--- src/rtl/alu_result_spi_tx_if.sv ---
// alu_result_spi_tx_if: valid/ready load port carrying an ALU result word and its NZCV flags
interface alu_result_spi_tx_if #(
    parameter int WIDTH = 4
);
    logic [2*WIDTH-1:0] result;
    logic [3:0]         flags;
    logic               load_valid;
    logic               load_ready;
    modport master (output result, flags, load_valid, input load_ready);
    modport slave  (input result, flags, load_valid, output load_ready);
endinterface

--- src/rtl/alu_result_spi_tx.sv ---
// alu_result_spi_tx: SPI mode-0 slave transmitter of {NZCV, result} frames, MSB first
// Define ALU_TX_PARITY_EN to append an even-parity bit to every frame.
module alu_result_spi_tx #(
    parameter int WIDTH = 4
) (
    input  logic               clk,
    input  logic               rst_n,
    alu_result_spi_tx_if.slave ld,
    input  logic               sclk,
    input  logic               cs_n,
    output logic               miso,
    output logic               miso_oe,
    output logic               busy,
    output logic               done,
    output logic               underrun,
    output logic               abort
);
    localparam int DW = 2*WIDTH+4;
`ifdef ALU_TX_PARITY_EN
    localparam int FRAME_LEN = DW+1;
`else
    localparam int FRAME_LEN = DW;
`endif
    localparam int CW = $clog2(FRAME_LEN+1);
    localparam logic [CW-1:0] LAST = CW'(FRAME_LEN);
    typedef enum logic {IDLE, SHIFT} state_t;
    state_t               state;
    logic [2:0]           sclk_s, cs_s;
    logic [DW-1:0]        hold;
    logic                 hold_valid;
    logic [FRAME_LEN-1:0] sh, frame;
    logic [CW-1:0]        cnt;
    logic                 sclk_rise, sclk_fall, cs_rise, cs_fall;
    assign sclk_rise = sclk_s[1] & ~sclk_s[2];
    assign sclk_fall = ~sclk_s[1] & sclk_s[2];
    assign cs_rise   = cs_s[1] & ~cs_s[2];
    assign cs_fall   = ~cs_s[1] & cs_s[2];
`ifdef ALU_TX_PARITY_EN
    assign frame = {hold, ^hold};
`else
    assign frame = hold;
`endif
    assign ld.load_ready = !hold_valid;
    assign busy    = state == SHIFT;
    assign miso    = busy & sh[FRAME_LEN-1];
    assign miso_oe = !cs_s[1];
    // cs_n synchroniser resets high so the pins read as deselected during reset
    always_ff @(posedge clk or negedge rst_n) begin
        if (!rst_n) begin
            sclk_s     <= '0;
            cs_s       <= '1;
            state      <= IDLE;
            hold       <= '0;
            hold_valid <= 1'b0;
            sh         <= '0;
            cnt        <= '0;
            done       <= 1'b0;
            underrun   <= 1'b0;
            abort      <= 1'b0;
        end else begin
            sclk_s   <= {sclk_s[1:0], sclk};
            cs_s     <= {cs_s[1:0], cs_n};
            done     <= 1'b0;
            underrun <= 1'b0;
            abort    <= 1'b0;
            if (ld.load_valid && !hold_valid) begin
                hold       <= {ld.flags, ld.result};
                hold_valid <= 1'b1;
            end
            case (state)
                IDLE: if (cs_fall) begin
                    state <= SHIFT;
                    cnt   <= '0;
                    sh    <= hold_valid ? frame : '0;
                    if (hold_valid) hold_valid <= 1'b0;
                    else underrun <= 1'b1;
                end
                SHIFT: if (cs_rise) begin
                    state <= IDLE;
                    done  <= cnt == LAST;
                    abort <= cnt != LAST;
                end else begin
                    if (sclk_rise && cnt != LAST) cnt <= cnt + 1'b1;
                    if (sclk_fall) sh <= sh << 1;
                end
                default: state <= IDLE;
            endcase
        end
    end
endmodule

--- src/flat_wrapper.sv ---
// flat-port wrapper written by rule: the top's interface ports become plain ports
module alu_result_spi_tx_flat 
#(
    parameter int WIDTH = 4
)
  (clk, rst_n, sclk, cs_n, miso, miso_oe, busy, done, underrun, abort, ld_result, ld_flags, ld_load_valid, ld_load_ready);
  alu_result_spi_tx_if #(.WIDTH(WIDTH)) ld_i ();
  input  logic clk;
  input  logic rst_n;
  input  logic sclk;
  input  logic cs_n;
  output logic miso;
  output logic miso_oe;
  output logic busy;
  output logic done;
  output logic underrun;
  output logic abort;
  input wire logic [$bits(ld_i.result)-1:0] ld_result;
  input wire logic [$bits(ld_i.flags)-1:0] ld_flags;
  input wire logic [$bits(ld_i.load_valid)-1:0] ld_load_valid;
  output wire logic [$bits(ld_i.load_ready)-1:0] ld_load_ready;
  assign ld_i.result = ld_result;
  assign ld_i.flags = ld_flags;
  assign ld_i.load_valid = ld_load_valid;
  assign ld_load_ready = ld_i.load_ready;
  alu_result_spi_tx #(.WIDTH(WIDTH)) u_core (.clk(clk), .rst_n(rst_n), .ld(ld_i), .sclk(sclk), .cs_n(cs_n), .miso(miso), .miso_oe(miso_oe), .busy(busy), .done(done), .underrun(underrun), .abort(abort));
endmodule
--- config.mk ---
export PLATFORM = ihp-sg13g2
export DESIGN_NAME = alu_result_spi_tx_flat
export DESIGN_NICKNAME = d
export VERILOG_FILES = /design/src/rtl/alu_result_spi_tx_if.sv /design/src/rtl/alu_result_spi_tx.sv /design/src/flat_wrapper.sv
export SDC_FILE = /design/constraint.sdc
export NUM_CORES = 1
export LEC_CHECK = 0
export ABC_AREA = 0
export ABC_CLOCK_PERIOD_IN_PS = 1480
export BUFFER_PORTS_ARGS = -buffer_cell sg13g2_buf_2
export CAP_MARGIN = 10
export CELL_PAD_IN_SITES_DETAIL_PLACEMENT = 1
export CELL_PAD_IN_SITES_GLOBAL_PLACEMENT = 2
export CORE_MARGIN = 24
export CORE_UTILIZATION = 43
export DETAILED_ROUTE_END_ITERATION = 10
export PLACE_DENSITY_LB_ADDON = 0.12
export SETUP_SLACK_MARGIN = 0.2
export SLEW_MARGIN = 20
export SYNTH_ARGS = -nofsm -noshare
export SYNTH_HDL_FRONTEND = slang
export SYNTH_SLANG_ARGS = --single-unit
--- constraint.sdc ---
create_clock -name clk -period 1.48 [get_ports clk]
set_input_delay 0.296 -clock clk [delete_from_list [all_inputs] [get_ports clk]]
set_output_delay 0.296 -clock clk [all_outputs]
set_load 0.005 [all_outputs]
--- ihp-sg13g2_excerpts/config.mk ---
# Some lines of ihp-sg13g2/config.mk
# A value set with ?= is a default, which the design's own settings replace.
export DONT_USE_CELLS += \
sg13g2_lgcp_1 \
sg13g2_sighold \
sg13g2_slgcp_1 \
sg13g2_dfrbp_2
export IO_PLACER_V ?= Metal2
export IO_PLACER_H ?= Metal3
export CORE_MARGIN ?= 17.5
export PLACE_DENSITY ?= 0.65
export MIN_ROUTING_LAYER    ?= Metal2
export MAX_ROUTING_LAYER    ?= Metal5
--- ihp-sg13g2_excerpts/tech.lef ---
# Some lines of ihp-sg13g2/lef/sg13g2_tech.lef
LAYER Metal2
  TYPE ROUTING ;
  DIRECTION VERTICAL ;
  PITCH 0.48 ;
  WIDTH 0.20 ;
END Metal2
LAYER Metal3
  TYPE ROUTING ;
  DIRECTION HORIZONTAL ;
  PITCH 0.42 ;
  WIDTH 0.20 ;
END Metal3
LAYER Metal4
  TYPE ROUTING ;
  DIRECTION VERTICAL ;
  PITCH 0.48 ;
  WIDTH 0.20 ;
END Metal4
LAYER Metal5
  TYPE ROUTING ;
  DIRECTION HORIZONTAL ;
  PITCH 0.42 ;
  WIDTH 0.20 ;
END Metal5
# Some lines of ihp-sg13g2/lef/sg13g2_stdcell.lef
SITE CoreSite
  CLASS CORE ;
  SIZE 0.48 BY 3.78 ;
END CoreSite
--- ihp-sg13g2_excerpts/setRC.tcl ---
# Some lines of ihp-sg13g2/setRC.tcl
# Resistance in kohm and capacitance in pF, per um of wire. Final timing uses extracted values instead.
set_layer_rc -layer Metal2 -resistance 2.53519E-03 -capacitance 1.69121E-04
set_layer_rc -layer Metal3 -resistance 1.54329E-03 -capacitance 1.82832E-04
set_layer_rc -layer Metal4 -resistance 6.31424E-04 -capacitance 1.66454E-04
set_layer_rc -layer Metal5 -resistance 6.84051E-04 -capacitance 8.57431E-05
set_wire_rc -signal -resistance 2.07259E-03 -capacitance 1.73072E-04
set_wire_rc -clock -resistance 2.48603E-03 -capacitance 1.44812E-04
--- ihp-sg13g2_excerpts/cells.lib ---
/* Excerpt of the cell library that the flow read, with its values unchanged. Cells: for some kinds
   of gate, the type with the most total area after synthesis (run 1). Some cells of the worst setup
   path after layout (run 1) are included. Some of that path's arcs have their delay table, in full.
   The other tables are samples, cut to their first index points. Other cells, attributes and tables
   are omitted. */
/* ihp-sg13g2/lib/sg13g2_stdcell_typ_1p20V_25C.lib */
library (sg13g2_stdcell_typ_1p20V_25C) {
  delay_model : table_lookup;
  capacitive_load_unit (1,pf);
  leakage_power_unit : "1pW";
  time_unit : "1ns";
  voltage_unit : "1V";
  nom_temperature : 25;
  nom_voltage : 1.2;
  operating_conditions (sg13g2_stdcell_typ_1p20V_25C) {
    process : 1;
    temperature : 25;
    voltage : 1.2;
  }
  power_lut_template (POWER_7x7ds1) {
    variable_1 : input_transition_time;
    variable_2 : total_output_net_capacitance;
  }
  lu_table_template (TIMING_DELAY_7x7ds1) {
    variable_1 : input_net_transition;
    variable_2 : total_output_net_capacitance;
  }
  power_lut_template (passive_POWER_7x1ds1) {
    variable_1 : input_transition_time;
  }
  cell (sg13g2_a22oi_1) {
    area : 10.8486;
    cell_leakage_power : 138.865;
    pin (Y) {
      direction : "output";
      function : "!((A1*A2)+(B1*B2))";
    }
    pin (A1) {
      direction : "input";
      capacitance : 0.00310361;
      rise_capacitance : 0.00308057;
      fall_capacitance : 0.00312665;
    }
    pin (A2) {
      direction : "input";
      capacitance : 0.00309569;
      rise_capacitance : 0.00314706;
      fall_capacitance : 0.00304433;
    }
    pin (B1) {
      direction : "input";
      capacitance : 0.00303787;
      rise_capacitance : 0.00317505;
      fall_capacitance : 0.0029007;
    }
    pin (B2) {
      direction : "input";
      capacitance : 0.00301539;
      rise_capacitance : 0.00307879;
      fall_capacitance : 0.002952;
    }
  }
  cell (sg13g2_and2_1) {
    area : 9.072;
    pin (X) {
      direction : "output";
      function : "(A*B)";
      timing () {
        related_pin : "A";
        timing_sense : positive_unate;
        timing_type : combinational;
        cell_rise (TIMING_DELAY_7x7ds1) {
          index_1 ("0.0186, 0.0966, 0.174, 0.3294, 0.6408, 1.263, 2.5074");
          index_2 ("0.001, 0.0234, 0.039, 0.0648, 0.108, 0.18, 0.3");
          values ( \
            "0.0662975, 0.135082, 0.178785, 0.250414, 0.370133, 0.569514, 0.901405", \
            "0.0984872, 0.168245, 0.211872, 0.283658, 0.403311, 0.603293, 0.934841", \
            "0.119611, 0.190195, 0.234048, 0.305842, 0.425474, 0.624939, 0.957404", \
            "0.149466, 0.222967, 0.266575, 0.337999, 0.457728, 0.657588, 0.989787", \
            "0.189275, 0.270038, 0.31354, 0.384691, 0.503639, 0.703789, 1.03538", \
            "0.24278, 0.336912, 0.380839, 0.4522, 0.570777, 0.769751, 1.10164", \
            "0.314294, 0.430414, 0.478318, 0.550556, 0.670703, 0.870141, 1.2022" \
          );
        }
      }
    }
    pin (A) {
      direction : "input";
      capacitance : 0.00254256;
      rise_capacitance : 0.00254437;
      fall_capacitance : 0.00254074;
    }
    pin (B) {
      direction : "input";
      capacitance : 0.00253612;
      rise_capacitance : 0.0025895;
      fall_capacitance : 0.00248274;
    }
  }
  cell (sg13g2_buf_2) {
    area : 9.072;
    pin (X) {
      direction : "output";
      function : "A";
      timing () {
        related_pin : "A";
        timing_sense : positive_unate;
        timing_type : combinational;
        cell_rise (TIMING_DELAY_7x7ds1) {
          index_1 ("0.0186, 0.0966, 0.174, 0.3294, 0.6408, 1.263, 2.5074");
          index_2 ("0.001, 0.0468, 0.078, 0.1296, 0.216, 0.36, 0.6");
          values ( \
            "0.0560683, 0.126202, 0.169967, 0.241918, 0.362315, 0.562233, 0.895548", \
            "0.0935084, 0.164723, 0.20844, 0.280341, 0.400506, 0.601202, 0.934418", \
            "0.117733, 0.190429, 0.234213, 0.306203, 0.42641, 0.626761, 0.960431", \
            "0.152792, 0.229717, 0.272788, 0.344359, 0.46425, 0.664215, 0.997503", \
            "0.200937, 0.287749, 0.330368, 0.401223, 0.520785, 0.719891, 1.05289", \
            "0.26609, 0.368462, 0.411913, 0.48229, 0.601108, 0.800279, 1.13212", \
            "0.354724, 0.48041, 0.528316, 0.600564, 0.719995, 0.917843, 1.24889" \
          );
        }
      }
    }
    pin (A) {
      direction : "input";
      capacitance : 0.00261926;
      rise_capacitance : 0.002663;
      fall_capacitance : 0.00257552;
    }
  }
  cell (sg13g2_dfrbpq_1) {
    area : 48.9888;
    cell_leakage_power : 510.516;
    pin (Q) {
      direction : "output";
      function : "IQ";
      timing () {
        related_pin : "CLK";
        timing_sense : non_unate;
        timing_type : rising_edge;
        cell_rise (TIMING_DELAY_7x7ds1) {
          index_1 ("0.0186, 0.0966, 0.174, 0.3294, 0.6408, 1.263, 2.5074");
          index_2 ("0.001, 0.0234, 0.039, 0.0648, 0.108, 0.18, 0.3");
          values ( \
            "0.156312, 0.221556, 0.264872, 0.336742, 0.456284, 0.655461, 0.98727", \
            "0.193883, 0.259702, 0.303134, 0.374646, 0.494267, 0.693571, 1.02603", \
            "0.219552, 0.28525, 0.328671, 0.400172, 0.519756, 0.718981, 1.05283", \
            "0.258003, 0.323679, 0.367198, 0.438686, 0.558207, 0.75734, 1.0894", \
            "0.313349, 0.378983, 0.422406, 0.494019, 0.613563, 0.812697, 1.14462", \
            "0.389671, 0.455303, 0.498808, 0.570266, 0.689911, 0.889149, 1.22102", \
            "0.492522, 0.55849, 0.601935, 0.673454, 0.793027, 0.992345, 1.32417" \
          );
        }
      }
    }
    pin (CLK) {
      direction : "input";
      capacitance : 0.00276968;
      rise_capacitance : 0.00296935;
      fall_capacitance : 0.00253673;
      internal_power () {
        rise_power (passive_POWER_7x1ds1) {
          index_1 ("0.0186, 0.0966");
          values ( \
            "0.0110468, 0.0106605" \
          );
        }
      }
    }
    pin (D) {
      direction : "input";
      capacitance : 0.00141962;
      rise_capacitance : 0.00140953;
      fall_capacitance : 0.00142972;
    }
    pin (RESET_B) {
      direction : "input";
      capacitance : 0.00508666;
      rise_capacitance : 0.00509659;
      fall_capacitance : 0.00507838;
    }
    ff (IQ,IQN) {
      clear : "RESET_B'";
      clocked_on : "CLK";
      next_state : "D";
    }
  }
  cell (sg13g2_inv_1) {
    area : 5.4432;
    cell_leakage_power : 63.0032;
    pin (Y) {
      direction : "output";
      function : "!(A)";
    }
    pin (A) {
      direction : "input";
      capacitance : 0.00286745;
      rise_capacitance : 0.0029192;
      fall_capacitance : 0.00281571;
    }
  }
  cell (sg13g2_mux2_1) {
    area : 18.144;
    cell_leakage_power : 246.339;
    pin (X) {
      direction : "output";
      function : "(!S*A0)+(S*A1)";
      internal_power () {
        related_pin : "S";
        rise_power (POWER_7x7ds1) {
          index_1 ("0.0186, 0.0966, 0.174");
          index_2 ("0.001, 0.0234");
          values ( \
            "0.00907677, 0.00945737", \
            "0.00898543, 0.00934673", \
            "0.00895423, 0.00924473" \
          );
        }
      }
    }
    pin (A0) {
      direction : "input";
      capacitance : 0.00278055;
      rise_capacitance : 0.00282301;
      fall_capacitance : 0.00273808;
    }
    pin (A1) {
      direction : "input";
      capacitance : 0.00288461;
      rise_capacitance : 0.0029269;
      fall_capacitance : 0.00284232;
    }
    pin (S) {
      direction : "input";
      capacitance : 0.00505031;
      rise_capacitance : 0.00509659;
      fall_capacitance : 0.00500403;
    }
  }
}
# ---- After elaboration in Yosys (flattened, before gate mapping)
# Index checks and enable logic that the tools add are counted.
dict set report totals {
  elab_cells 56
  register_bits 39
  output_inout_bits 7
}
dict set report op_classes {
  muxes 23
  reduce_logical 6
  eq_ne 6
  addsub 1
  n_bitwise 10
}
# op count
set ops {}
lappend ops {{12-bit two-way mux} 4}
lappend ops {{12-bit case mux with 2 select lines} 1}
lappend ops {{1-bit two-way mux} 13}
lappend ops {{4-bit two-way mux} 3}
lappend ops {{4-bit case mux with 2 select lines} 1}
lappend ops {{2-bit != test (second input constant)} 3}
lappend ops {{3-bit AND reduction} 2}
lappend ops {{1-bit AND} 5}
lappend ops {{1-bit inverter} 5}
lappend ops {{4-bit by 1-bit adder with 4-bit output (second input constant)} 1}
lappend ops {{4-bit equality test (second input constant)} 1}
lappend ops {{4-bit != test (second input constant)} 1}
lappend ops {{1-bit logical AND} 2}
lappend ops {{1-bit zero test} 2}
lappend ops {{2-bit by 1-bit != test with 1-bit output (second input constant)} 1}
lappend ops {{1-bit case mux with 2 select lines} 1}

# ---- Longest topological paths before layout
# Gate-level depths: netlist (run 1).
dict set report logic_depth {
  ltp_word 6
  ltp_mapped 6
  mapped_depth_nobuf 4
}

# ---- Least setup slack after synthesis (run 1)
# Ideal clock, no wire load.
dict set report synth_timing {
  kind {reg-to-reg}
  from {register u_core.cs_s[1]}
  to {register u_core.sh[10]}
  t_required_ns 1.358
  setup_ns 0.122
  path_stages_with_launch 6
  arrival_ns 0.759
  slack_ns 0.599
  n_path_buf 1
  cell_sequence {dfrbpq_1 nand2b_2 nand4_1 nand2_2 buf_8 mux2_1}
}
dict set report synth_via {
  elab_chain_cells 4
  word_cells_on_any_way 6
}
# element line
set synth_lines {}
lappend synth_lines {{start: declaration} alu_result_spi_tx.sv:28} ;# logic [2:0] sclk_s, cs_s;
lappend synth_lines {{start signal: assignment} alu_result_spi_tx.sv:62} ;# cs_s <= {cs_s[1:0], cs_n};
lappend synth_lines {{1-bit inverter} alu_result_spi_tx.sv:37} ;# assign cs_fall = ~cs_s[1] & cs_s[2];
lappend synth_lines {{1-bit AND} alu_result_spi_tx.sv:37}
lappend synth_lines {{2-bit by 1-bit != test with 1-bit output (no line)} -}
lappend synth_lines {{3-bit AND reduction (no line) (*)} -}
lappend synth_lines {{end signal: assignment} alu_result_spi_tx.sv:74} ;# sh <= hold_valid ? frame : '0;
lappend synth_lines {{end signal: assignment} alu_result_spi_tx.sv:84} ;# if (sclk_fall) sh <= sh << 1;
lappend synth_lines {{end: declaration} alu_result_spi_tx.sv:31} ;# logic [FRAME_LEN-1:0] sh, frame;
# Mark *: on every way between the ends. The rest lies on a longest branch, timed or not.
# A chain may end at the register's enable or synchronous reset.

# ---- Final worst setup path (run 1)
dict set report layout_timing {
  from {register u_core.state (netlist: u_core.busy)}
  to {output port miso}
}
dict set report layout_via {
  elab_chain_cells 1
}
# element line
set layout_lines {}
lappend layout_lines {{start: declaration} alu_result_spi_tx.sv:27} ;# state_t state;
lappend layout_lines {{start signal: assignment} alu_result_spi_tx.sv:52} ;# state <= IDLE;
lappend layout_lines {{start signal: assignment} alu_result_spi_tx.sv:72} ;# state <= SHIFT;
lappend layout_lines {{start signal: assignment} alu_result_spi_tx.sv:79} ;# state <= IDLE;
lappend layout_lines {{1-bit AND} alu_result_spi_tx.sv:45} ;# assign miso = busy & sh[FRAME_LEN-1];
lappend layout_lines {{end: declaration} flat_wrapper.sv:12} ;# output logic miso;
# No other way between the ends.

# ---- Use of the excerpt's cells after synthesis (run 1)
# cell count area_um2
set synth_cell_usage {}
lappend synth_cell_usage {dfrbpq_1 39 1910.6}
lappend synth_cell_usage {mux2_1 24 435.5}
lappend synth_cell_usage {a22oi_1 13 141.0}
lappend synth_cell_usage {inv_1 17 92.5}
lappend synth_cell_usage {and2_1 3 27.2}
lappend synth_cell_usage {buf_2 3 27.2}
lappend synth_cell_usage {{types not in the excerpt (19)} 35 401.0}
lappend synth_cell_usage {{all cells} 134 3035.0}

# ---- Worst setup path after layout (run 1), arc by arc
# With extracted wires. A load is pins plus wire; the timer also models wire resistance, so a delay can differ from the table's value at that load.
dict set report layout_launch {
  kind {reg-to-output}
  launch_clk_at_ns 0.2227
}
# cell pins edges input_wire_delay_ns input_slew_ns output_load_pF cell_delay_ns
set layout_arcs {}
lappend layout_arcs {dfrbpq_1 {CLK to Q} {rise to rise} 0.0000 0.0389 0.0180 0.2156}
lappend layout_arcs {buf_2 {A to X} {rise to rise} 0.0001 0.0808 0.0256 0.1238}
lappend layout_arcs {buf_2 {A to X} {rise to rise} 0.0004 0.0628 0.0372 0.1330}
lappend layout_arcs {and2_1 {A to X} {rise to rise} 0.0003 0.0852 0.0035 0.1016}
lappend layout_arcs {buf_2 {A to X} {rise to rise} 0.0000 0.0299 0.0084 0.0728}
dict set report layout_path_end {
  arrival_ns 0.8705
  t_required_ns 1.1840
  slack_ns 0.3135
}

==> results of run 1 <==
-- power by group --
group	switching [mW]	internal, mW
Combinational	0.189	0.303
Sequential	0.146	1.89
Clock	0.229	0.225
-- per-stage QoR --
stage          worst slack [ns]  utilization
3_5_place_dp              0.345        0.490
5_1_grt                   0.226        0.511
3_3_place_gp              0.395        0.490
4_1_cts                   0.208        0.510
6_report                  0.314        0.511
2_1_floorplan             0.599            -
-- logic make-up after synthesis --
logic type	after synthesis	share of synthesized area
AOI/OAI and AO/OA	17	0.0596
buffers and inverters	23	0.0598
DFF	39	0.630
muxes	26	0.157
and+or+nand+nor	29	0.0945
-- area by class of cell --
| cell class | instances | area, sq um |
|---|---|---|
| multi-input combinational | 72 | 943 |
| clock inverter | 1 | 5.44 |
| clock buffer | 9 | 131 |
| timing repair buffer | 38 | 325 |
| inverter | 17 | 92.5 |
| fill | 430 | 3260 |
| sequential | 39 | 1910 |
-- flip-flops by register name (all words and copies together), names as in the netlist --
name / count
u_core.abort: 1
u_core.underrun: 1
u_core.cs_s: 3
u_core.busy: 1
u_core.sclk_s: 3
u_core.cnt: 4
u_core.hold_valid: 1
u_core.frame: 12
u_core.sh: 12
u_core.done: 1
-- timing repair --
item | 4_1_cts | 5_1_grt
gates resized for setup | 0 | 2
setup endpoints to repair | 0 | 1
setup buffers | 0 | 0
-- worst min path at each step --
stage                              start  cells after the start                to  slack, ns
after floorplan           u_core.cs_s[0]                      0    u_core.cs_s[1]       0.18
after global placement    u_core.cs_s[0]                      0    u_core.cs_s[1]       0.19
after detailed placement  u_core.cs_s[0]                      0    u_core.cs_s[1]       0.19
after CTS                           sclk                      1  u_core.sclk_s[0]       0.15
after global routing                sclk                      1  u_core.sclk_s[0]       0.13
final                               sclk                      1  u_core.sclk_s[0]       0.16
-- layout by cell type (no fill, tap or decap), types with 9 or more instances in the layout --
cell and count:
mux2_1 24, a22oi_1 13, buf_1 11, inv_1 18
dfrbpq_1 39, buf_4 9, buf_2 27
-- layer usage --
metal   share of wire  vias up  wire, microns
Metal4         0.0027        0             13
Metal5              0        -              0
Metal3           0.47        4           2250
Metal2           0.53      498           2580
Metal1              -      576              -
==> results.md, run 1 <==
* Run status: completed
* Vert. Die Dim at 132 microns
* # IOs at 24
* CP peak stage delay at 0.22 ns
* Clock slew at reported path FFs at 0.04 ns
* Number of antenna violations at the first check in global routing at 0
* TritonCTS Sinks at 39
* Total power at 2.98 mW
* Global Route Metal2 Usage at 0.102
* Worst vdd ir at 4.47 mV
* TritonCTS Buffers at 9
* Cell taking the most area after synthesis: dfrbpq_1
* Critical path arrival at 0.87 ns
* Inst Count DP at 166
* Setup_tns at 0 ns
* Largest net degree at the start of global routing at 9
* Slew Limit Fails at 0
* Slowest CP cell: dfrbpq_1
* Final Wtd Congestion at 0.482
* H-tree depth at 3
* Final wirelength at 4.84 mm
* Grt ovf at 0
* Synth cell count leaders: dfrbpq_1, mux2_1, inv_1
* Starting Density at 0.455
* Mapped Avg Cell Area at 22.7 sq um
* R2R setup slack at 0.38 ns
* Slew margin rel. at 0.912
* Max-fanout violation count at 0
* Max Freq at 0.857 GHz
* PortBufs at 23
* CP Max Fanout at 8
* Top FF cell, synth: dfrbpq_1
* Well tap count at 0
* Via-to-Cell Ratio at 6.13
* Sequential area share after synthesis at 0.630
* R2R depth at 5
* Nets at 194
* Ant diodes at 0
* PwrDens at 874 nW/um^2
* Vias in the first global route at 1234
* DP Area at 3270 sq um
* Library cells used by synthesis at 25
* Share of cells above drive strength 1 at 0.244
* Most used routing layer: Metal2
* CP dominant cell by count: buf_2
* Crit-path cells: buf_2 -> buf_2 -> and2_1 -> buf_2
* Post-DP HPWL at 3.66 mm
* Core area at 6670 sq um
* # DRC at 0
* #FFs+latches synth at 39
* CP Capture Type: output port
* Most common cell in the netlist: dfrbpq_1
* Crit path max-delay family: buffers and inverters
* Routed len/inst at 27.5 microns
* Gr usage total at 0.0411
* Synthesis Warnings at 1
* Area of the mapped netlist at 3040 sq um
* Vias at 1078
* Layout Cells excl Fill at 176
* Drt initial violations at 31
* Area share of the largest cell type after synthesis at 0.630
* Period utilization at 0.788
* Metal3 Usage GRT at 0.0667
* Post-CTS Hold Buffers at 0
* DR pass1 iterations at 3
* Crit path kind: flip-flop to output port
* Crit path buffers/inverters at 3
* Clk_skew at 0.00420 ns
* Synth top area cells: dfrbpq_1, mux2_1, a22oi_1
* Fin area at 3410 sq um
* Clock latency on the worst-skew pair at 0.23 ns
* # Max-Cap Violations at 0
* Die ar. at 17400 sq um
* Syn Nets at 151
* Worst Setup SP: u_core.busy
* RSZ-0062 raised after global routing: no
* Worst Hold Class: input port to flip-flop
* Cell count along the critical path at 4
* Final ANT Viol Nets at 0
* Cells after synthesis at 134
* Final setup fails at 0
* Die Wd at 132 microns
* Root Buffer Master: buf_4
* Final Hold Fails at 0
* Area growth syn-to-layout at 12.3%
* Clock Tree Buf Depth at 2
* First-pass GRT wire length at 7.80 mm
* CP Data Required Time at 1.18 ns
* Metal4 Use GR at 0
* Worst slew pin tran at 0.220 ns
* Leak pwr at 206 nW
* CTS tree: built
* Reg-to-Reg Start: u_core.cs_s[1]
* Row count at 21
* CP endpoint: miso
* Critical path startpoint category: flip-flop
* Final hold slack at 0.156 ns
* R2R Path End: u_core.sh[0]
* Fin crit period at 1.17 ns
Note: power is estimated with default switching activity, not from simulation.
==> inputs of run 2 (changes only) <==
- ABC_CLOCK_PERIOD_IN_PS: 1480 -> 1100
- CORE_UTILIZATION: 43 -> 40
- clock period: 1.48 -> 1.1 ns (I/O delays scaled with it)
==> results.md, run 2 (synthesis results as in run 1) <==
* Clock slew at reported path FFs at 0.04 ns
* Leak pwr at 235 nW
* Grt ovf at 0
* RSZ-0062 raised after global routing: yes
* Setup_tns at 0 ns
* Via-to-Cell Ratio at 5.75
* # DRC at 0
* Area growth syn-to-layout at 17.8%
* Hold path startpoint: sclk
* Max Freq at 1.12 GHz
* Crit-path cells: buf_8 -> and2_1 -> buf_2
* Critical path arrival at 0.68 ns
* Gr usage total at 0.0420
* Run status: completed
* Slew margin rel. at 0.905
* Post-DP HPWL at 3.68 mm
* CP Max Fanout at 6
* Die Wd at 135 microns
* Crit path buffers/inverters at 2
* # IOs at 24
* Number of antenna violations at the first check in global routing at 0
* Sequential Area at 1920 sq um
* Critical path startpoint category: flip-flop
* Multi-input gate area at 949 sq um
* First-pass GRT wire length at 8.25 mm
* Drt initial violations at 59
* Final ANT Viol Nets at 0
* Final wirelength at 5.00 mm
* Metal3 Usage GRT at 0.0688
* Vias at 1070
* Clock latency on the worst-skew pair at 0.22 ns
* # Max-Cap Violations at 0
* Fin crit period at 0.896 ns
* Well tap count at 0
* Commonest non-fill, non-tap cells in the layout: dfrbpq_1, buf_2, mux2_1, inv_1, buf_1
* Largest net degree at the start of global routing at 9
* Most common cell after layout, fill and taps aside: dfrbpq_1
* Final Wtd Congestion at 0.471
* Vias in the first global route at 1235
* CP Capture Type: output port
* Clock Tree Buf Depth at 2
* PwrDens at 1130 nW/um^2
* Worst slew pin tran at 0.238 ns
* Metal4 Use GR at 0
* Ant diodes at 0
* Row count at 22
* Most used routing layer: Metal2
* TritonCTS Sinks at 39
* Slew Limit Fails at 0
* Final Hold Fails at 0
* PortBufs at 23
* Post-CTS Hold Buffers at 0
* Period utilization at 0.814
* Worst vdd ir at 6.52 mV
* CP peak stage delay at 0.22 ns
* Final hold slack at 0.0878 ns
* Final setup fails at 0
* Slowest CP cell: dfrbpq_2
* Root Buffer Master: buf_4
* CP Data Required Time at 0.88 ns
* Share of cells above drive strength 1 at 0.285
* Filler Cell Count at 461
* Starting Density at 0.420
* Clk_skew at 0.00423 ns
* Crit path max-delay family: flip-flops
* Vert. Die Dim at 135 microns
* Nets at 204
* Global Route Metal2 Usage at 0.103
* DR pass1 iterations at 4
* TritonCTS Buffers at 9
* Worst Hold Class: input port to flip-flop
* Reg-to-Reg Start: u_core.busy
* R2R setup slack at 0.21 ns
* Core area at 7220 sq um
* H-tree depth at 3
* Max-fanout violation count at 0
* Routed len/inst at 26.9 microns
* Crit path kind: flip-flop to output port
* Worst Setup SP: u_core.busy
* Die ar. at 18300 sq um
* CTS tree: built
run 2: cell types whose count changed in the layout (fill, tap and decap cells not counted):
cell | previous run | this run
dfrbpq_2 | 0 | 3
nand2b_1 | 2 | 1
nand2b_2 | 1 | 2
buf_2 | 27 | 26
buf_1 | 11 | 15
buf_8 | 0 | 4
buf_4 | 9 | 12
dfrbpq_1 | 39 | 36
run 2: metrics by stage:
| step | utilization | setup slack (ns) | cells | instance area [sq um] | power [mW] |
|---|---|---|---|---|---|
| 2_1_floorplan | - | 0.219 | 134 | 3040 | 3.21 |
| 3_3_place_gp | 0.459 | 0.128 | 169 | 3310 | 3.41 |
| 3_5_place_dp | 0.459 | 0.0865 | 169 | 3310 | 3.44 |
| 4_1_cts | 0.487 | 0.167 | 182 | 3520 | 4.08 |
| 5_1_grt | 0.495 | 0.141 | 186 | 3580 | 4.29 |
| 6_report | 0.495 | 0.204 | 186 | 3580 | 4.05 |
run 2: cell type report:
type / instances / area share
Inverter: 17 / 0.0259
Sequential cell: 39 / 0.536
Clock inverter: 1 / 0.00152
Clock buffer: 9 / 0.0365
Timing Repair Buffer: 48 / 0.135
Multi-Input combinational cell: 72 / 0.265
run 2: timing repair:
| action | in CTS | in global routing |
|---|---|---|
| endpoints found under the setup margin | 16 | 23 |
| pin swaps | 2 | 2 |
| hold endpoints to repair | 0 | 0 |
| setup buffers | 3 | 4 |
| resized for setup | 9 | 6 |
run 2: path summary, 6_finish.rpt:
check	to	depth (start not counted)
max in group asynchronous	u_core.cs_s[2]	2
hold reg to reg	u_core.sclk_s[1]	0
setup reg to reg	u_core.sh[8]	5
min in group asynchronous	u_core.sh[8]	1
setup / recovery	miso	3
hold / removal	u_core.sclk_s[0]	1
run 2: where the power goes:
part / internal (mW) / switching [mW]
Sequential: 2.54 / 0.184
Combinational: 0.459 / 0.262
Clock: 0.302 / 0.302
run 2: per-layer routing:
layer | routed length, microns | vias to the layer above
Metal3 | 2320 | 2
Metal1 | - | 595
Metal4 | 15 | 0
Metal5 | 0 | -
Metal2 | 2660 | 473
==> inputs of run 3 (changes only) <==
- ABC_CLOCK_PERIOD_IN_PS: 1100 -> 900
- clock period: 1.1 -> 0.9 ns (I/O delays scaled with it)
==> results.md, run 3 (synthesis results as in run 1) <==
* Leak pwr at 211 nW
* Final setup margin at -0.0151 ns
* Worst hold endpoint: u_core.sclk_s[0]
* RSZ-0062 raised after global routing: yes
* TritonCTS Sinks at 39
* H-tree depth at 3
* Clk pwr share at 0.159
* Inst Count DP at 172
* Commonest non-fill, non-tap cells in the layout: dfrbpq_1, buf_2, buf_1, mux2_1, inv_1
* Share of cells above drive strength 1 at 0.343
* # Max-Cap Violations at 0
* Worst Hold Class: input port to flip-flop
* CP Capture Type: flip-flop
* Util after Layout at 0.553
* Well tap count at 0
* Drt initial violations at 88
* PwrDens at 1320 nW/um^2
* Failing checks: setup timing
* Die Wd at 135 microns
* Root Buffer Master: buf_4
* Final wirelength at 5.73 mm
* Final setup fails at 2
* Vias in the first global route at 1353
* Ant diodes at 0
* Post-DP HPWL at 3.85 mm
* Final Hold Fails at 0
* Vert. Die Dim at 135 microns
* Final ANT Viol Nets at 0
* Worst slew pin tran at 0.154 ns
* Number of antenna violations at the first check in global routing at 0
* Routed len/inst at 26.9 microns
* Most common cell after layout, fill and taps aside: dfrbpq_1
* CP Data Required Time at 1.02 ns
* R2R depth at 5
* Max-fanout violation count at 0
* Row count at 22
* Combinational share of power at 0.205
* Layout Cells excl Fill at 213
* P_int at 4.24 mW
* Core area at 7220 sq um
* # IOs at 24
* Switching share of power at 0.196
* Period utilization at 1.02
* Die ar. at 18300 sq um
* Max Freq at 1.09 GHz
* Nets at 226
* Worst vdd ir at 6.34 mV
* Critical path arrival at 1.03 ns
* CP Max Fanout at 5
* Clock Tree Buf Depth at 2
* Fin crit period at 0.915 ns
* TritonCTS Buffers at 9
* Vias at 1226
* Via-to-Cell Ratio at 5.76
* Clock slew at reported path FFs at 0.04 ns
* R2R Path End: u_core.cnt[2]
* PortBufs at 23
* First-pass GRT wire length at 8.58 mm
* CTS tree: built
* Sw power at 1.03 mW
* Gr usage total at 0.0436
* Final Wtd Congestion at 0.490
* Critical path startpoint category: flip-flop
* Hold depth at 1
* Area growth syn-to-layout at 31.6%
* R2R setup slack at -0.02 ns
* Crit path kind: flip-flop to flip-flop
* Largest net degree at the start of global routing at 9
* Worst Setup SP: u_core.busy
* Clk_skew at 0.00722 ns
* Slew margin rel. at 0.939
* Sequential power share at 0.636
* Grt ovf at 0
* Hold path startpoint: sclk
* Post-CTS Hold Buffers at 0
* Slew Limit Fails at 0
* DR pass1 iterations at 4
* # DRC at 0
* Starting Density at 0.420
* Reg-to-Reg Start: u_core.busy
* Clock latency on the worst-skew pair at 0.23 ns
* Run status: finished with violations
-- run 3: cell types whose count changed in the layout (fill, tap and decap cells not counted), moves of 3 or more --
cell      delta
buf_1       +12
buf_2        +6
buf_4        -3
buf_8       +11
dfrbpq_1     -3
dfrbpq_2     +3
-- run 3: worst max-delay path by stage --
stage	cells past startpoint	endpoint
final	5	u_core.cnt[2]
after global routing	6	u_core.sh[10]
after global placement	4	u_core.cnt[2]
after CTS	3	miso
after detailed placement	4	u_core.cnt[2]
after floorplan	6	u_core.sh[10]
-- run 3: layout make-up --
| type | instances | area [sq um] |
|---|---|---|
| Inverter | 17 | 94.3 |
| Clock buffer | 14 | 167 |
| Timing Repair Buffer | 70 | 849 |
| Sequential cell | 39 | 1920 |
| Fill cell | 455 | 3230 |
| Clock inverter | 1 | 5.44 |
| Multi-Input combinational cell | 72 | 958 |
-- run 3: layer usage --
layer / wire length, microns / track usage
Metal2: 3000 / 0.104
Metal3: 2680 / 0.0743
Metal4: 58 / 0
Metal5: 0 / 0
-- run 3: power groups by stage --
stage / Clock (mW) / Sequential, mW / Combinational [mW]
after floorplan: 0 / 3.28 / 0.667
after global placement: 0 / 3.36 / 0.860
after detailed placement: 0 / 3.37 / 0.892
after CTS: 0.856 / 3.35 / 0.958
after global routing: 0.933 / 3.40 / 1.20
final: 0.835 / 3.35 / 1.08
-- run 3: what timing repair did --
| action | 4_1_cts | 5_1_grt |
|---|---|---|
| endpoints found under the setup margin | 33 | 38 |
| gates resized for setup | 12 | 18 |
| pin swaps | 6 | 4 |
| setup buffers | 14 | 12 |
| hold endpoints to repair | 0 | 0 |
-- run 3: critical path, cell delays in order, from the launching register on --
cell and delay (ns):
dfrbpq_2 0.23, buf_2 0.11, nand3_1 0.12, buf_2 0.11
nor3_2 0.08, mux2_1 0.17
-- run 3: through the flow --
step / worst slack (ns) / TNS (ns) / hold WS (ns) / total power, mW / area [sq um]
2_1_floorplan: 0.0222 / 0 / 0.184 / 3.95 / 3070
3_3_place_gp: -0.00596 / -0.00596 / 0.186 / 4.22 / 3430
3_5_place_dp: -0.00341 / -0.00341 / 0.185 / 4.26 / 3430
4_1_cts: 0.00845 / 0 / 0.0330 / 5.17 / 3790
5_1_grt: -0.0787 / -1.10 / 0.0163 / 5.53 / 4000
6_report: -0.0151 / -0.0175 / 0.0418 / 5.27 / 4000
